### src/rtl/uart_rx_cmd_ctrl.sv
// uart_rx_cmd_ctrl: turns the UART receiver's valid level into byte strobes,
// sequences 4-byte write frames (sync, address, data, checksum) into single
// register-bank writes, enforces an inter-byte timeout and counts errors.
module uart_rx_cmd_ctrl #(
    parameter int clk_mhz      = 50,
    parameter int boadrate     = 9600,
    parameter int timeout_bits = 40
) (
    input  logic       clk,
    input  logic       rst,
    input  logic [7:0] rx_data,
    input  logic       rx_valid,
    output logic       wr_en,
    output logic [3:0] wr_addr,
    output logic [7:0] wr_data,
    output logic       frame_ok,
    output logic       frame_err,
    output logic [7:0] err_count,
    output logic       busy
);

    localparam logic [31:0] TIMEOUT_CYCLES = 32'(clk_mhz * 1_000_000 / boadrate * timeout_bits);
    localparam logic [7:0]  SYNC_BYTE      = 8'hA5;

    typedef enum logic [1:0] {
        IDLE,
        ADDR,
        DATA,
        CHK
    } state_t;

    state_t      state_q, state_d;
    logic        rx_valid_q, rx_valid_d;
    logic [7:0]  addr_q, addr_d;
    logic [7:0]  data_q, data_d;
    logic [31:0] cnt_q, cnt_d;
    logic        wr_en_q, wr_en_d;
    logic [3:0]  wr_addr_q, wr_addr_d;
    logic [7:0]  wr_data_q, wr_data_d;
    logic        frame_ok_q, frame_ok_d;
    logic        frame_err_q, frame_err_d;
    logic [7:0]  err_count_q, err_count_d;
    logic        stb;
    logic        frame_good;

    // A new byte is the rising edge of the receiver's valid level; the
    // registered copy resets high so a level held through reset is not a byte.
    assign stb        = rx_valid & ~rx_valid_q;
    assign rx_valid_d = rx_valid;

    // The checksum byte on rx_data is compared against the latched address/data;
    // only the lower 16 addresses exist in the register bank.
    assign frame_good = (rx_data == (SYNC_BYTE ^ addr_q ^ data_q)) && (addr_q[7:4] == 4'h0);

    // Frame sequencing, timeout countdown and error bookkeeping.
    always_comb begin
        state_d     = state_q;
        addr_d      = addr_q;
        data_d      = data_q;
        cnt_d       = cnt_q;
        wr_en_d     = 1'b0;
        wr_addr_d   = wr_addr_q;
        wr_data_d   = wr_data_q;
        frame_ok_d  = 1'b0;
        frame_err_d = 1'b0;
        err_count_d = err_count_q;

        if (state_q == IDLE) begin
            cnt_d = TIMEOUT_CYCLES;
            if (stb && (rx_data == SYNC_BYTE)) begin
                state_d = ADDR;
            end
        end else if (stb) begin
            cnt_d = TIMEOUT_CYCLES;
            case (state_q)
                ADDR: begin
                    addr_d  = rx_data;
                    state_d = DATA;
                end
                DATA: begin
                    data_d  = rx_data;
                    state_d = CHK;
                end
                CHK: begin
                    state_d = IDLE;
                    if (frame_good) begin
                        wr_en_d    = 1'b1;
                        frame_ok_d = 1'b1;
                        wr_addr_d  = addr_q[3:0];
                        wr_data_d  = data_q;
                    end else begin
                        frame_err_d = 1'b1;
                    end
                end
                default: state_d = IDLE;
            endcase
        end else if (cnt_q == 32'd0) begin
            frame_err_d = 1'b1;
            state_d     = IDLE;
        end else begin
            cnt_d = cnt_q - 32'd1;
        end

        if (frame_err_d && (err_count_q != 8'hFF)) begin
            err_count_d = err_count_q + 8'd1;
        end
    end

    // State and output registers; reset aborts any frame in progress.
    always_ff @(posedge clk or posedge rst) begin
        if (rst) begin
            state_q     <= IDLE;
            rx_valid_q  <= 1'b1;
            addr_q      <= 8'h00;
            data_q      <= 8'h00;
            cnt_q       <= TIMEOUT_CYCLES;
            wr_en_q     <= 1'b0;
            wr_addr_q   <= 4'h0;
            wr_data_q   <= 8'h00;
            frame_ok_q  <= 1'b0;
            frame_err_q <= 1'b0;
            err_count_q <= 8'h00;
        end else begin
            state_q     <= state_d;
            rx_valid_q  <= rx_valid_d;
            addr_q      <= addr_d;
            data_q      <= data_d;
            cnt_q       <= cnt_d;
            wr_en_q     <= wr_en_d;
            wr_addr_q   <= wr_addr_d;
            wr_data_q   <= wr_data_d;
            frame_ok_q  <= frame_ok_d;
            frame_err_q <= frame_err_d;
            err_count_q <= err_count_d;
        end
    end

    assign wr_en     = wr_en_q;
    assign wr_addr   = wr_addr_q;
    assign wr_data   = wr_data_q;
    assign frame_ok  = frame_ok_q;
    assign frame_err = frame_err_q;
    assign err_count = err_count_q;
    assign busy      = (state_q != IDLE);

endmodule

### config.mk
export PLATFORM = ihp-sg13g2
export DESIGN_NAME = uart_rx_cmd_ctrl
export DESIGN_NICKNAME = d
export VERILOG_FILES = /design/src/rtl/uart_rx_cmd_ctrl.sv
export SDC_FILE = /design/constraint.sdc
export NUM_CORES = 1
export LEC_CHECK = 0
export BUFFER_PORTS_ARGS = -buffer_cell sg13g2_buf_2
export CAP_MARGIN = 40
export CORE_UTILIZATION = 58
export DETAILED_ROUTE_END_ITERATION = 8
export GPL_TIMING_DRIVEN = 0
export PLACE_DENSITY_LB_ADDON = 0.2
export SETUP_SLACK_MARGIN = 0.2
export SYNTH_ARGS = -nofsm -noshare
export SYNTH_HDL_FRONTEND = slang
export SYNTH_SLANG_ARGS = --single-unit
### constraint.sdc
create_clock -name clk -period 2.3 [get_ports clk]
set_input_delay 0.46 -clock clk [delete_from_list [all_inputs] [get_ports clk]]
set_output_delay 0.46 -clock clk [all_outputs]
set_load 0.01 [all_outputs]
==> results of run 1 <==
-- state kept, by name, summed over array words and instances (netlist names) --
signal and count:
addr_q 8, cnt_q 32, data_q 8, err_count 8, frame_err 1, frame_ok 1, rx_valid_q 1, state_q 2
wr_addr 4, wr_data 8
-- metal layers --
layer   up-vias  track usage (%)  wire (microns)
Metal1     1349                -               -
Metal4        2                0             168
Metal5        -                0              20
Metal2     1186            20.70            5985
Metal3       42            10.83            4029
-- power breakdown --
part / switching [mW] / internal, mW
combinational: 0.159 / 0.163
clock: 0.334 / 0.532
sequential: 0.0712 / 1.89
total: 0.564 / 2.58
-- cells in the mapped netlist, drive strengths merged --
cell type	instances	area, sq um
inv	6	32.66
nor2	31	228.6
a21oi	18	163.3
nand3	11	99.79
a21o	3	38.10
and4	2	29.03
mux2	33	598.8
and3	2	25.40
xnor2	19	275.8
nor4	13	196.0
nor3	6	54.43
or3	3	38.10
dfrbpq	73	3576
and2	8	72.58
o21ai	15	136.1
nand3b	3	38.10
buf	9	74.39
nand2	26	188.7
nand4	8	87.09
nor2b	6	54.43
xor2	12	174.2
or4	3	47.17
or2	8	74.39
a22oi	1	10.85
nand2b	9	81.65
-- cells by family (layout without fill, tap and decap cells) --
logic type,Yosys count,after routing,synth area share [%]
compound gates,37,37,5.446
xor+xnor,31,31,7.036
buf+inv,15,91,1.674
flops,73,73,55.92
mux,33,33,9.362
simple gates,139,139,20.57
-- layout make-up --
type	instances	area [sq um]	area share [%]
plain buffers	9	74.39	1.024
flip-flops and latches	73	3576	49.23
inverters	6	32.66	0.4496
multi-input cells	240	2713	37.34
clock inverters	7	38.10	0.5245
clock buffers	17	391.9	5.395
repair buffers	52	439.1	6.044
-- per-stage QoR --
| stage | instance area (sq um) | worst slack [ns] |
|---|---|---|
| after global routing | 7265 | 0.2834 |
| after global placement | 6704 | -0.1531 |
| after CTS | 7265 | 0.4033 |
| after detailed placement | 6835 | 0.1323 |
| final | 7265 | 0.4452 |
| after floorplan | 6396 | 0.3610 |
-- how the worst max path moves through the flow --
stage                     startpoint      endpoint  slack, ns  cells past startpoint
after floorplan                  rst     addr_q[0]       0.36                      1
final                      addr_q[1]    wr_addr[3]       0.45                      7
after global placement           rst  err_count[5]      -0.15                      2
after detailed placement  rx_data[1]    wr_data[3]       0.13                      8
after CTS                  addr_q[1]    wr_addr[3]       0.40                      7
after global routing       addr_q[1]    wr_data[3]       0.28                      7
==> qor.yml, run 1 <==
outcome:
  status: "finished with violations"
  violations: "fanout limit"
min_path:
  holdPathEnd: "rx_valid_q"
  hold_class: "in -> reg"
  hold_path_depth: 2
  hold_path.startpoint: "rx_valid"
clock_network:
  tritoncts: "done"
  postCtsSetupRepairBufs: 0
  clk_transition_reported_paths_ns: 0.03
  cts_hold_repair.buffers: 0
  cts_root_cell: "buf_4"
  worst_skew_pair.late_latency_ns: 0.33
  cts.htree.levels: 4
  cts-buffers-inserted: 17
  cts_resized: 0
  cts_num_sinks: 73
  cts_buffer_depth: 2
power:
  power.ir.vdd_worst_uv: 5431
  power.leakage_nw: 255.3
  power_mw: 3.147
  power-per-cell-area_nw_per_um2: 433.2
synthesis:
  yosys.cell_types.count: 31
  avgSynthCellArea_sq_um: 19.50
  syn-cell-area_sq_um: 6396
  post_synth_inst_count: 328
  ys_seq_area_share_pct: 55.92
  synth.net_count: 339
  synth.ff_latch_count: 73
  yosys_warnings: 1
drt:
  postRouteAntennaNets: 0
  post_dr_vias_cell: 6.384
  total_via_count_in_the_routed_design: 2579
  drt_first_pass_iters: 4
  avgRoutedWirePerCell_microns: 25.25
  post-route-drc-count: 0
  first_iter_violations: 201
  finalWirelength_microns: 10200
sta:
  setup_viol: 0
  totalNegativeSetupSlack_ns: 0
  drv_fanout: 1
  final.hold.worst_slack_ns: 0.2586
  skew_final_ns: 0.006725
  post-route-period-util_pct: 80.65
  period_needed_ns: 1.855
  timing.fmax_mhz: 539.1
  timing.final.max_slew_violations: 0
  maxSlewHeadroom_pct: 83.47
  worst_slew_pin_slew_ns: 0.4145
  grt_setup_unrepaired: "false"
  hold_viol_final: 0
global_route:
  grt_max_degree: 17
  grt_use_total_pct: 7.577
  global_route.overflow_total: 0
  number_of_antenna_violations_at_the_first_check_in_global_routing: 0
  grt_pass1_wl_microns: 16690
  number_of_global_route_vias_before_repair: 2644
finish:
  antenna-diode-count: 0
  syn2layout_area_growth_pct: 13.59
  mostFrequentLayoutCell: "dfrbpq_1"
  filler_cell_count: 497
  layout.core_utilization_pct: 68.03
  fin_nets: 410
  layout_common_cells: "73 x dfrbpq_1, 35 x buf_2, 33 x mux2_1, 30 x nor2_1, 26 x nand2_1"
  post_route_cells_drive_above_1_share_pct: 15.35
  stdcell_count: 404
floorplanning:
  die_x_microns: 140.0
  inserted_tap_cell_count: 0
  die_area_sq_um: 19600
  initial_core_utilization_pct: 59.89
  floorplan.core_area_sq_um: 10680
  fp-row-count: 27
  floorplan.die.height_microns: 140.0
  pin_count: 35
critical_path:
  worst_reg2reg_startpoint: "addr_q[1]"
  path_delay_family: "simple AND/OR/NAND/NOR gates"
  r2r_cell_count: 7
  worst-setup-path-type: "reg -> reg"
  cpMaxStageDelayCell: "nor3_1"
  worst_ep_required_time_ns: 2.51
  crit_chain: "xor2_1 > xnor2_1 > nand4_1 > nor3_1 > buf_1 > buf_1 > mux2_1"
  timing.critical_path.to_type: "flip-flop"
  arrival_ns: 2.06
  r2r-end: "wr_addr[3]"
  ff2ff_setup_slack_ns: 0.45
  critical_path_peak_fanout: 8
  cp_num_buf_inv: 2
  cp_slowest_stage_delay_ns: 0.38
  critPathMostFrequentCell: "buf_1"
  cp-start-kind: "flip-flop"
placed_design:
  dp_cells: 380
  dpl.hpwl_microns: 7615
  port-buffer-count: 34
  globalplace.congestion: 0.4818
job:
  drv.max_cap_violation_count: 0
No activity file was read; power rests on OpenSTA's default activity.
==> run 2: changes to the inputs <==
- CORE_UTILIZATION: 58 -> 53
- clock period: 2.3 -> 1.5 ns (I/O delays scaled with it)
==> run 2 against run 1 <==
Compared with the run above:
- the run still ends with fanout limit unresolved
- critical path type unchanged
- combinational power increased by 92%
- critical endpoint is now cnt_q[22]
- hold slack got worse by 0.16 ns
- worst setup slack got worse by 0.35 ns
==> qor.yml, run 2 (synthesis results as in run 1) <==
floorplanning:
  die_x_microns: 144.9
  floorplan.die.height_microns: 144.9
  floorplan.core_area_sq_um: 11580
  fp-row-count: 28
  die_area_sq_um: 20980
  inserted_tap_cell_count: 0
  initial_core_utilization_pct: 55.22
  pin_count: 35
drt:
  drt_first_pass_iters: 4
  post_dr_vias_cell: 6.142
  total_via_count_in_the_routed_design: 2985
  post-route-drc-count: 0
  postRouteAntennaNets: 0
  avgRoutedWirePerCell_microns: 24.59
  first_iter_violations: 150
  finalWirelength_microns: 11950
clock_network:
  worst_skew_pair.late_latency_ns: 0.34
  cts_root_cell: "buf_4"
  cts.htree.levels: 4
  cts_buffer_depth: 2
  tritoncts: "done"
  cts_hold_repair.buffers: 0
  cts-buffers-inserted: 17
  cts_num_sinks: 73
  clk_transition_reported_paths_ns: 0.04
min_path:
  hold_path_depth: 2
  hold_class: "in -> reg"
power:
  power-per-cell-area_nw_per_um2: 615.3
  power.combinational.fraction_pct: 12.2
  seq_power_share_pct: 59.4
  power.ir.vdd_worst_uv: 10310
  internal-power_mw: 4.096
  p_clk_share_pct: 28.4
  swShare_pct: 19.12
  power.leakage_nw: 272.4
  power_mw: 5.064
  power_switching_mw: 0.9681
critical_path:
  ff2ff_setup_slack_ns: 0.09
  worst-setup-path-type: "reg -> reg"
  worst_ep_required_time_ns: 1.71
  cp-start-kind: "flip-flop"
  timing.critical_path.to_type: "flip-flop"
  r2r_cell_count: 10
  critical_path_peak_fanout: 5
  arrival_ns: 1.61
global_route:
  number_of_global_route_vias_before_repair: 2923
  global_route.overflow_total: 0
  grt_pass1_wl_microns: 18270
  grt_max_degree: 17
  grt_use_total_pct: 7.506
  number_of_antenna_violations_at_the_first_check_in_global_routing: 0
sta:
  drv_fanout: 1
  grt_setup_unrepaired: "true"
  totalNegativeSetupSlack_ns: 0
  maxSlewHeadroom_pct: 90.34
  post-route-period-util_pct: 93.81
  timing.final.max_slew_violations: 0
  skew_final_ns: 0.01110
  period_needed_ns: 1.407
  worst_slew_pin_slew_ns: 0.2421
  timing.fmax_mhz: 710.6
  setup_viol: 0
  post-route-worst-setup-slack_ns: 0.09279
  hold_viol_final: 0
outcome:
  violations: "fanout limit"
  status: "finished with violations"
finish:
  syn2layout_area_growth_pct: 28.68
  top_register: "cnt_q"
  post_route_cells_drive_above_1_share_pct: 24.90
  mostFrequentLayoutCell: "buf_1"
  filler_cell_count: 482
  layout.core_utilization_pct: 71.05
  antenna-diode-count: 0
  register_area_sq_um: 3602
  stdcell_count: 486
  largest_register_ff_count: 32
  fin_nets: 484
  multi_input_area_sq_um: 2878
  layout_common_cells: "89 x buf_1, 59 x dfrbpq_1, 42 x buf_2, 33 x mux2_1, 25 x nor2_1"
job:
  drv.max_cap_violation_count: 0
placed_design:
  dp_slack_ns: -0.3818
  port-buffer-count: 34
  globalplace.congestion: 0.4846
  dp_cells: 380
  dpl.hpwl_microns: 7539
[run 2: cell types whose count changed in the layout (fill, tap and decap cells not counted), moves of 4 or more]
cell | previous run | this run
buf_8 | 16 | 22
a21oi_2 | 0 | 6
a21oi_1 | 18 | 12
dfrbpq_1 | 73 | 59
nor3_2 | 0 | 5
buf_4 | 2 | 6
nor4_1 | 8 | 2
nor2_1 | 30 | 25
buf_2 | 35 | 42
dfrbpq_2 | 0 | 14
nor3_1 | 6 | 1
nor2_2 | 1 | 6
nor4_2 | 5 | 11
buf_1 | 25 | 89
[run 2: critical path: stages, from the launching register on]
cell      delay (ns)
dfrbpq_2        0.20
nor4_2          0.17
nand4_1         0.12
buf_2           0.12
buf_8           0.08
nor2_2          0.06
buf_2           0.10
nand4_1         0.11
buf_4           0.12
or3_1           0.13
a21oi_1         0.07
[run 2: power by group through the flow]
| stage | sequential, mW | clock (mW) | combinational (mW) |
|---|---|---|---|
| finish | 3.01 | 1.44 | 0.618 |
| global route | 3.02 | 1.54 | 0.680 |
| CTS | 3.00 | 1.45 | 0.537 |
| detailed placement | 3.03 | 0 | 0.490 |
| global placement | 3.03 | 0 | 0.466 |
| floorplan | 3.00 | 0 | 0.380 |
[run 2: layout make-up]
cell class / instances / area share, %
Buffer: 9 / 1.477
Clock buffer: 25 / 5.467
Clock inverter: 7 / 0.4630
Inverter: 6 / 0.4189
Multi-Input combinational cell: 240 / 34.96
Sequential cell: 73 / 43.76
Timing Repair Buffer: 126 / 13.45
[run 2: per-stage QoR]
stage               hold WS [ns]  cell area [sq um]
floorplan                 0.2601               6492
global placement          0.2729               6800
detailed placement        0.2784               6931
CTS                      0.07979               7773
global route             0.08227               8230
finish                   0.09405               8230
[run 2: repair_timing]
action	in CTS	in global routing
setup endpoints to repair	50	55
pin swaps	25	34
resized for setup	17	32
setup buffers	31	43
[run 2: path summary, 6_finish.rpt]
kind / start / to
setup / recovery: cnt_q[0] / cnt_q[22]
max in group asynchronous: rst / cnt_q[22]
min in group asynchronous: rst / cnt_q[9]
hold / removal: rx_valid / rx_valid_q
hold reg to reg: cnt_q[31] / cnt_q[31]
setup reg to reg: cnt_q[0] / cnt_q[22]
[run 2: layer usage]
layer / vias up / global-route usage (%) / part of all wire (%) / routed length (microns)
Metal1: 1510 / - / - / -
Metal2: 1383 / 19.97 / 55 / 6590
Metal3: 88 / 11.11 / 41 / 4898
Metal4: 4 / 0.06546 / 3.8 / 456
Metal5: - / 0 / 0.059 / 7
==> run 3: changes to the inputs <==
- CORE_UTILIZATION: 53 -> 50
==> run 3 against run 2 <==
Compared with the run above:
- critical path type unchanged
- non-clock buffer count down 28
- critical path depth fell by 2
- via count decreased by 9.5%
- fmax fell by 0.45%
- global-route usage fell by 0.33 points
- the flow still finishes with violations (fanout limit)
- first-iteration DRC count up 23%
==> qor.yml, run 3 (synthesis results as in run 1) <==
global_route:
  number_of_global_route_vias_before_repair: 2887
  grt_max_degree: 17
  number_of_antenna_violations_at_the_first_check_in_global_routing: 0
  grt_pass1_wl_microns: 17940
  grt_use_total_pct: 7.178
  global_route.overflow_total: 0
floorplanning:
  die_area_sq_um: 21930
  pin_count: 35
  die_x_microns: 148.1
  floorplan.die.height_microns: 148.1
  floorplan.core_area_sq_um: 12370
  fp-row-count: 29
  initial_core_utilization_pct: 51.72
  inserted_tap_cell_count: 0
job:
  drv.max_cap_violation_count: 0
sta:
  post-route-period-util_pct: 94.24
  period_needed_ns: 1.414
  maxSlewHeadroom_pct: 89.13
  setup_viol: 0
  worst_slew_pin_slew_ns: 0.2726
  grt_setup_unrepaired: "true"
  drv_fanout: 1
  totalNegativeSetupSlack_ns: 0
  skew_final_ns: 0.005452
  hold_viol_final: 0
  timing.fmax_mhz: 707.4
  timing.final.max_slew_violations: 0
finish:
  layout.core_utilization_pct: 65.88
  top_register: "cnt_q"
  layout_common_cells: "65 x dfrbpq_1, 55 x buf_1, 42 x buf_2, 33 x mux2_1, 27 x buf_8"
  fin_nets: 456
  mostFrequentLayoutCell: "dfrbpq_1"
  stdcell_count: 457
  largest_register_ff_count: 32
  antenna-diode-count: 0
  syn2layout_area_growth_pct: 27.38
  post_route_cells_drive_above_1_share_pct: 28.88
critical_path:
  crit_chain: "or4_2 > nor4_2 > nand4_1 > buf_2 > or2_1 > buf_8 > a22oi_1 > xor2_1"
  timing.critical_path.to_type: "flip-flop"
  worst-setup-path-type: "reg -> reg"
  path_delay_family: "simple AND/OR/NAND/NOR gates"
  arrival_ns: 1.61
  ff2ff_setup_slack_ns: 0.09
  worst_ep_required_time_ns: 1.70
  critical_path_cell_count: 8
  critical_path_peak_fanout: 8
  cp-start-kind: "flip-flop"
  cp_num_buf_inv: 2
  worst_reg2reg_startpoint: "cnt_q[2]"
  cp_slowest_stage_delay_ns: 0.26
  critical_path.startpoint: "cnt_q[2]"
  r2r_cell_count: 8
  cpMaxStageDelayCell: "or4_2"
drt:
  wirelength_metal2_microns: 6300
  first_iter_violations: 184
  total_via_count_in_the_routed_design: 2702
  avgRoutedWirePerCell_microns: 24.36
  wl_metal3_microns: 4701
  post_dr_vias_cell: 5.912
  postRouteAntennaNets: 0
  finalWirelength_microns: 11130
  wl_metal4_microns: 132
  drt_first_pass_iters: 5
  post-route-drc-count: 0
power:
  power-per-cell-area_nw_per_um2: 613.7
  power.leakage_nw: 321.2
  power.ir.vdd_worst_uv: 5846
min_path:
  hold_path_depth: 2
  hold_class: "in -> reg"
  hold_path.startpoint: "rx_valid"
clock_network:
  cts_num_sinks: 73
  cts-buffers-inserted: 17
  cts_hold_repair.buffers: 0
  worst_skew_pair.late_latency_ns: 0.33
  cts_buffer_depth: 2
  cts.htree.levels: 4
  tritoncts: "done"
  cts_root_cell: "buf_4"
  clk_transition_reported_paths_ns: 0.03
outcome:
  status: "finished with violations"
  violations: "fanout limit"
placed_design:
  dpl.hpwl_microns: 7548
  dp_cells: 379
  globalplace.congestion: 0.4807
  port-buffer-count: 34
run 3: worst register-to-register path: stages, from the launching register on:
cell      delay (ns)
dfrbpq_2        0.19
or4_2           0.26
nor4_2          0.14
nand4_1         0.13
buf_2           0.11
or2_1           0.12
buf_8           0.10
a22oi_1         0.10
xor2_1          0.13
run 3: cell type report:
cell class,instances,area [sq um]
Buffer,9,121.6
Timing Repair Buffer,98,985.2
Multi-Input combinational cell,240,2934
Inverter,6,34.47
Clock inverter,7,38.10
Fill cell,572,4218
Clock buffer,24,442.7
Sequential cell,73,3591
run 3: through the flow:
stage               hold slack, ns  instance area (sq um)  power [mW]  worst slack (ns)
finish                     0.09683                   8147       4.999           0.08645
global route               0.06938                   8147       5.178        -0.0002977
CTS                        0.08456                   7864       4.975            0.1034
detailed placement          0.2826                   6924       3.524           -0.3653
global placement            0.2731                   6800       3.495           -0.2243
floorplan                   0.2601                   6492       3.382           0.05238
run 3: where the power goes:
group	switching [mW]	total, mW	internal (mW)
clock	0.534	1.40	0.869
sequential	0.0987	3.00	2.90
combinational	0.295	0.597	0.301
run 3: what timing repair did:
action                                  CTS  global route
resized for setup                        27            37
gates cloned                              0             0
setup buffers                            38             9
endpoints found under the setup margin   52            55
pin swaps                                27            34
run 3: metal layers:
metal | share of wire [%] | track usage (%)
Metal5 | 0 | 0
Metal3 | 42 | 11.21
Metal2 | 57 | 18.30
Metal4 | 1.2 | 0
run 3: final timing paths:
path / end
max in group asynchronous: addr_q[3]
min: rx_valid_q
max: err_count[0]
min reg2reg: wr_data[6]
max reg2reg: err_count[0]
min in group asynchronous: wr_data[0]
